## src/rtl/pri_scan_encoder.sv

```systemverilog
// Sequential priority encoder: captures a request vector and emits the index of
// every set bit, one per valid/ready transfer, in configurable priority order.
module pri_scan_encoder #(
  parameter int unsigned N         = 8,
  parameter int unsigned W         = $clog2(N),
  parameter bit          MSB_FIRST = 1'b1
) (
  input  logic         clk,
  input  logic         rst,
  input  logic         en,
  input  logic         load,
  input  logic [N-1:0] x,
  output logic [W-1:0] y,
  output logic         y_valid,
  input  logic         y_ready,
  output logic         idc,
  output logic         busy,
  output logic         done,
  output logic [W:0]   count
);

  typedef enum logic {IDLE, SCAN} state_t;

  state_t       state, state_nxt;
  logic [N-1:0] pending, pending_nxt;
  logic [W:0]   count_nxt;
  logic         done_nxt;
  logic [W-1:0] sel;

  // Priority pick over the pending vector; the last match in loop order wins.
  always_comb begin
    sel = '0;
    if (MSB_FIRST) begin
      for (int i = 0; i < int'(N); i++) begin
        if (pending[i]) sel = W'(i);
      end
    end else begin
      for (int i = int'(N) - 1; i >= 0; i--) begin
        if (pending[i]) sel = W'(i);
      end
    end
  end

  assign busy    = (state == SCAN);
  assign y_valid = busy && en;
  assign y       = y_valid ? sel : '0;
  assign idc     = en && (|pending);

  always_ff @(posedge clk or posedge rst) begin
    if (rst) begin
      state   <= IDLE;
      pending <= '0;
      count   <= '0;
      done    <= 1'b0;
    end else begin
      state   <= state_nxt;
      pending <= pending_nxt;
      count   <= count_nxt;
      done    <= done_nxt;
    end
  end

  always_comb begin
    state_nxt   = state;
    pending_nxt = pending;
    count_nxt   = count;
    done_nxt    = 1'b0;
    case (state)
      IDLE: begin
        if (load && en) begin
          pending_nxt = x;
          count_nxt   = '0;
          if (|x) state_nxt = SCAN;
          else    done_nxt  = 1'b1;
        end
      end
      SCAN: begin
        // Transfer: retire the current index; finishing the last one ends the job.
        if (y_valid && y_ready) begin
          pending_nxt[sel] = 1'b0;
          count_nxt        = count + (W+1)'(1);
          if (pending_nxt == '0) begin
            state_nxt = IDLE;
            done_nxt  = 1'b1;
          end
        end
      end
      default: state_nxt = IDLE;
    endcase
  end

endmodule

```

## config.mk

```make
export PLATFORM = ihp-sg13g2
export DESIGN_NAME = pri_scan_encoder
export DESIGN_NICKNAME = d
export VERILOG_FILES = /design/src/rtl/pri_scan_encoder.sv
export SDC_FILE = /design/constraint.sdc
export NUM_CORES = 1
export LEC_CHECK = 0
export BUFFER_PORTS_ARGS = -buffer_cell sg13g2_buf_2
export CORE_AREA = 24 24 87 90
export CTS_BUF_LIST = sg13g2_buf_2 sg13g2_buf_4 sg13g2_buf_8
export CTS_CLUSTER_SIZE = 7
export DETAILED_ROUTE_END_ITERATION = 16
export DIE_AREA = 0 0 111 114
export GPL_ROUTABILITY_DRIVEN = 1
export PLACE_DENSITY = 0.66
export SLEW_MARGIN = 0
export SYNTH_ARGS = -nofsm -noshare
export SYNTH_HDL_FRONTEND = slang
export SYNTH_SLANG_ARGS = --single-unit
```

## constraint.sdc

```tcl
create_clock -name clk -period 1.35 [get_ports clk]
set_clock_uncertainty 0.15 [all_clocks]
set_input_delay 0 -clock clk [delete_from_list [all_inputs] [get_ports clk]]
set_output_delay 0 -clock clk [all_outputs]
set_load 0.02 [all_outputs]
```

==> reports/results.tsv, run 1 <==
metric	value	unit
cap_violations	0	
endpoint_kind	flip-flop	
syn_area_per_cell	14.8	um2
slew_headroom	89.3	%
numPortBuffers	23	
wire_per_inst	25.0	um
crit_fanout	7	
peakVddDrop	4.18	mV
drtIter0Drc	60	
cts_tree	built	
taps	0	
drc_errors	0	
io_pins	24	
dr_total_vias	892	
drv_fanout	0	
r2r_cells	4	
total_power	0.00172	W
fin_area	1920	um2
ys_ff_latch	14	
fin_crit	1.22	ns
crit_arrival	1.13	ns
synth.area.top_cells	dfrbpq_1 (46%), o21ai_1 (8.0%), a21oi_1 (6.2%)	
htreeDepth	1	
fmax	821	MHz
synth_warnings	1	
grt_pass1_wl	5670	um
postRouteAntennaNets	0	
p_per_area	893	nW/um2
synth.distinct_cells	26	
viasPerCell	6.28	
clkTransAtPathRegs	0.08	ns
crit_required	1.26	ns
firstDrtPassIters	4	
gp_congestion	0.524	
worstSetupStartpointType	flip-flop	
rsz0062_at_grt	no	
synth_top_area_cell	dfrbpq_1	
grt_usage	4.08	%
cts_root_buf	buf_2	
hpwl	2860	um
cts-resized-gates	0	
netlist.area_leader.share	46.5	%
fillers	236	
tns	0	ns
grt_max_degree	9	
seq_area_frac_synth	46.5	%
power_leakage	126	nW
clk_path_buf_depth	2	
muxShareOfSynthArea	1.23	%
area_growth	30.4	%
hold_depth	3	
crit_path_max_incr_delay	0.25	ns
fin_nets	157	
fp.dieW	111	um
rows	16	
worst_path_most_repeated_cell	a21o_1	
clk_latency	0.17	ns
slowest_stage	dfrbpq_1	
synth_compound_area_share	23.5	%
synth-xor-area-share	0.984	%
die_area	12700	um2
cts_sinks	14	
synth-main-ff-cell	dfrbpq_1	
hp-class	input pin to flip-flop	
core	3800	um2
synthesis.instances	100	
cp_cell_sequence	or4_1 -> a21o_1 -> a221oi_1 -> a21o_1	
dp_cells	127	
start_util	38.8	%
place_area	1710	um2
setup_viol	0	
tightest_slew	0.268	ns
antenna_found_initial	0	
layout_worst_path_cycle_share	90.3	%
synthSimpleGateAreaFrac	20.2	%
drive_gt1_share	20.4	%
fin_cells	142	
diodes	0	
cts_made_buffers	3	
worstSetupPathType	flip-flop to flip-flop	
grt_pass1_vias	931	
synth_nets	113	
syn_area	1480	um2
status	finished clean	
die-height	114	um
grt_remaining_overflow	0	
drt_wl_total	3550	um
synth_comb_area_leader	compound AO/OA/AOI/OAI gates	
hold_viol	0	
drv_slew	0	
==> synthesized netlist by cell type, drive strengths merged (2+ instances only) <==
cell / instances
a21o: 6
a21oi: 11
a22oi: 3
and2: 2
and3: 2
buf: 3
dfrbpq: 14
inv: 16
nand2: 5
nand3: 3
nor2: 7
nor3: 2
nor4: 4
o21ai: 13
==> worst paths after layout <==
path | end | slack [ns] | from
max | done$_DFF_PP0_ | 0.13 | pending[5]$_DFFE_PP0P_
min | count[2]$_DFFE_PP0P_ | 0.04 | load
max reg2reg | done$_DFF_PP0_ | 0.13 | pending[5]$_DFFE_PP0P_
min reg2reg | count[0]$_DFFE_PP0P_ | 0.18 | count[0]$_DFFE_PP0P_
max in group asynchronous | pending[4]$_DFFE_PP0P_ | 0.44 | rst
min in group asynchronous | pending[1]$_DFFE_PP0P_ | 0.36 | rst
==> critical path: cells and delay by family, from the launching register on <==
| kind | cells | cell delay [ns] |
|---|---|---|
| AND/OR/NAND/NOR | 1 | 0.25 |
| AO/OA/AOI/OAI | 3 | 0.46 |
| flip-flops | 1 | 0.25 |
==> logic make-up (layout without fill, tap and decap cells) <==
| kind of cell | Yosys count | after routing |
|---|---|---|
| compound gates | 34 | 34 |
| simple gates | 31 | 31 |
| buf+inv | 19 | 61 |
| flops | 14 | 14 |
| xor+xnor | 1 | 1 |
| mux | 1 | 1 |
==> flip-flops by register name, summed over array words and instances (netlist names) <==
| register | cells |
|---|---|
| count | 4 |
| busy | 1 |
| done | 1 |
| pending | 8 |
==> repair_timing <==
| action | CTS | global route |
|---|---|---|
| endpoints found under the setup margin | 0 | 1 |
| hold buffers | 11 | 0 |
| endpoints found under the hold margin | 14 | 0 |
| setup buffers | 0 | 1 |
==> area by class of cell <==
class	count	area, um2	area share (%)
sequential	14	686	35.7
inverter	16	87.1	4.53
timing repair buffer	42	446	23.2
multi-input combinational	67	677	35.2
clock buffer	3	27.2	1.42
==> power breakdown <==
part           switching, W  internal (W)  total [W]
logic              0.000398      0.000289   0.000687
clock network     0.0000804     0.0000449   0.000125
registers          0.000118      0.000788   0.000906
total              0.000597       0.00112    0.00172
==> stage by stage <==
stage / utilization, % / setup WS, ns / hold WS [ns]
finish: 50.6 / 0.131 / 0.0441
global route: 50.6 / 0.0679 / 0.0754
CTS: 50.4 / 0.0872 / 0.0331
detailed placement: 44.9 / 0.177 / 0.0258
global placement: 44.9 / 0.211 / 0.0269
floorplan: - / 0.210 / -0.0641
==> layout by cell type (no fill, tap or decap), drive strengths merged, types with 2 or more instances in the layout <==
cell type and count:
nor2 7, a22oi 3, o21ai 13, dlygate4sd3 11, inv 16, nand3 3, dfrbpq 14, a21o 6
nand2 5, and3 2, and2 2, nor3 2, nor4 4, a21oi 11, buf 34
==> routing by layer <==
| layer | up-vias | global-route usage [%] | routed length (um) |
|---|---|---|---|
| Metal5 | - | 0 | 0 |
| Metal2 | 414 | 10.0 | 1670 |
| Metal1 | 441 | - | - |
| Metal4 | 0 | 0.116 | 200 |
| Metal3 | 37 | 6.65 | 1680 |
Power figures use the tool's default switching activity.
==> run 2, diff against run 1 <==
--- a/config.mk
+++ b/config.mk
@@ -5,6 +5,7 @@
 export SDC_FILE = /design/constraint.sdc
 export NUM_CORES = 1
 export LEC_CHECK = 0
+export ABC_AREA = 1
 export BUFFER_PORTS_ARGS = -buffer_cell sg13g2_buf_2
 export CORE_AREA = 24 24 87 90
 export CTS_BUF_LIST = sg13g2_buf_2 sg13g2_buf_4 sg13g2_buf_8
@@ -12,7 +13,7 @@
 export DETAILED_ROUTE_END_ITERATION = 16
 export DIE_AREA = 0 0 111 114
 export GPL_ROUTABILITY_DRIVEN = 1
-export PLACE_DENSITY = 0.66
+export PLACE_DENSITY = 0.68
 export SLEW_MARGIN = 0
 export SYNTH_ARGS = -nofsm -noshare
 export SYNTH_HDL_FRONTEND = slang
==> run 2 against run 1 <==
Utilization up 0.95 points. Wire length shrank 7.1%. Largest cell class unchanged. Critical endpoint is now count[3]$_DFFE_PP0P_. Flip-flop and latch count stayed put. Critical path type unchanged.
==> reports/results.tsv, run 2 <==
metric	value	unit
p_per_area	775	nW/um2
core	3800	um2
seq_area_frac_synth	45.0	%
cap_violations	0	
power_leakage	127	nW
place_area	1710	um2
drv_slew	0	
fp.dieW	111	um
drc_errors	0	
largest_register_ffs	8	
gp_congestion	0.514	
clk_latency	0.18	ns
fillers	228	
crit_required	1.25	ns
fin_nets	166	
cts_tree	built	
grt_remaining_overflow	0	
hpwl	2630	um
regToRegStartpoint	busy$_DFF_PP0_	
cp-startpoint	busy$_DFF_PP0_	
antenna_found_initial	0	
r2r_cells	10	
io_pins	24	
firstDrtPassIters	4	
synth_warnings	1	
synth_nets	121	
ys_ff_latch	14	
hold_depth	5	
drive_gt1_share	27.2	%
drt_wl_total	3300	um
cts_made_buffers	3	
rows	16	
setup_viol	0	
postRouteAntennaNets	0	
cts_root_buf	buf_2	
top_regs	pending x8, count x4	
status	finished clean	
layout_worst_path_cycle_share	91.5	%
wl_metal3	1600	um
grt_usage	3.86	%
area_growth	28.6	%
synth_common_cells	nand2_1 (21), inv_1 (15), dfrbpq_1 (14)	
numPortBuffers	23	
utilization	51.5	%
crit_arrival	1.14	ns
drt-metal2-wl	1580	um
worstSetupStartpointType	flip-flop	
slew_headroom	91.5	%
peakVddDrop	12.5	mV
crit_fanout	7	
dr_total_vias	860	
htreeDepth	1	
synth_top_area_cell	dfrbpq_1	
grt_pass1_wl	5340	um
synth.distinct_cells	21	
final_common_cell	buf_2	
die_area	12700	um2
clkTransAtPathRegs	0.09	ns
netlist.area_leader.share	45.0	%
rr_endpoint	count[3]$_DFFE_PP0P_	
syn_area_per_cell	14.1	um2
wire_per_inst	21.8	um
fin_area	1960	um2
tightest_slew	0.214	ns
die-height	114	um
yosysMostFrequentCell	nand2_1	
taps	0	
fmax	809	MHz
rsz0062_at_grt	no	
dr_wl_metal4	112	um
endpoint_kind	flip-flop	
viasPerCell	5.70	
drv_fanout	0	
start_util	40.1	%
hp-class	input pin to flip-flop	
crit_end	count[3]$_DFFE_PP0P_	
clk_path_buf_depth	2	
syn_area	1520	um2
diodes	0	
r2r_slack	0.11	ns
regMostFlops	pending	
worstSetupPathType	flip-flop to flip-flop	
drtIter0Drc	90	
tns	0	ns
grt_pass1_vias	899	
synth.area.top_cells	dfrbpq_1 (45%), nand2_1 (10%), a21oi_1 (6.5%)	
hold_viol	0	
layout_common_cells	buf_2 (27), nand2_1 (19), inv_1 (15)	
fin_crit	1.24	ns
cts_sinks	14	
synthesis.instances	108	
grt_max_degree	9	
synth-main-ff-cell	dfrbpq_1	
==> run 2: what timing repair did <==
item                                   4_1_cts  5_1_grt
endpoints found under the hold margin       11        0
gates resized for setup                      0        4
hold buffers                                12        0
setup buffers                                0        4
setup endpoints to repair                    0        7
==> run 2: stage by stage <==
stage / hold WS, ns / setup slack, ns / instances / total power [W]
after floorplan: -0.0506 / 0.0698 / 108 / 0.00122
after global placement: 0.0504 / 0.0937 / 133 / 0.00138
after detailed placement: 0.0504 / 0.0508 / 133 / 0.00137
after CTS: 0.0295 / 0.0261 / 148 / 0.00151
after global routing: 0.0294 / 0.00782 / 151 / 0.00162
final: 0.00605 / 0.115 / 151 / 0.00152
==> run 2: where the power goes <==
part	switching [W]	total [W]	internal, W
combinational	0.000318	0.000552	0.000234
sequential	0.0000744	0.000835	0.000761
clock	0.0000853	0.000130	0.0000450
==> run 2: worst min-delay path by stage <==
stage / from / to
global placement: x[7] / pending[7]$_DFFE_PP0P_
finish: en / count[0]$_DFFE_PP0P_
floorplan: x[7] / pending[7]$_DFFE_PP0P_
detailed placement: x[7] / pending[7]$_DFFE_PP0P_
CTS: rst / busy$_DFF_PP0_
global route: en / count[0]$_DFFE_PP0P_
==> run 2: layer usage <==
layer / GRT usage [%] / vias up / share of wire, %
Metal3: 6.79 / 24 / 49
Metal2: 8.91 / 383 / 48
Metal5: 0 / - / 0
Metal4: 0 / 0 / 3.4
Metal1: - / 453 / -
==> run 2: final cells by class <==
class	instances	area [um2]	area share [%]
Sequential cell	14	688	35.1
Clock buffer	3	27.2	1.39
Timing Repair Buffer	42	454	23.1
Multi-Input combinational cell	75	680	34.7
Inverter	17	111	5.65
==> run 2: worst max-delay path, cell delays in order (launching register included) <==
cell and delay (ns):
dfrbpq_2 0.22, buf_4 0.09, inv_8 0.03, nand3_1 0.13, nand2_2 0.10, inv_4 0.05, nor2_2 0.07, nand2_2 0.06
nor2b_2 0.07, nor2_1 0.05, nor3_2 0.08
==> run 2: kinds of logic after synthesis <==
kind of cell,Yosys count,synth area share (%)
and+or+nand+nor,53,30.1
buffers and inverters,19,10.8
AOI/OAI and AO/OA,22,14.0
DFF,14,45.0
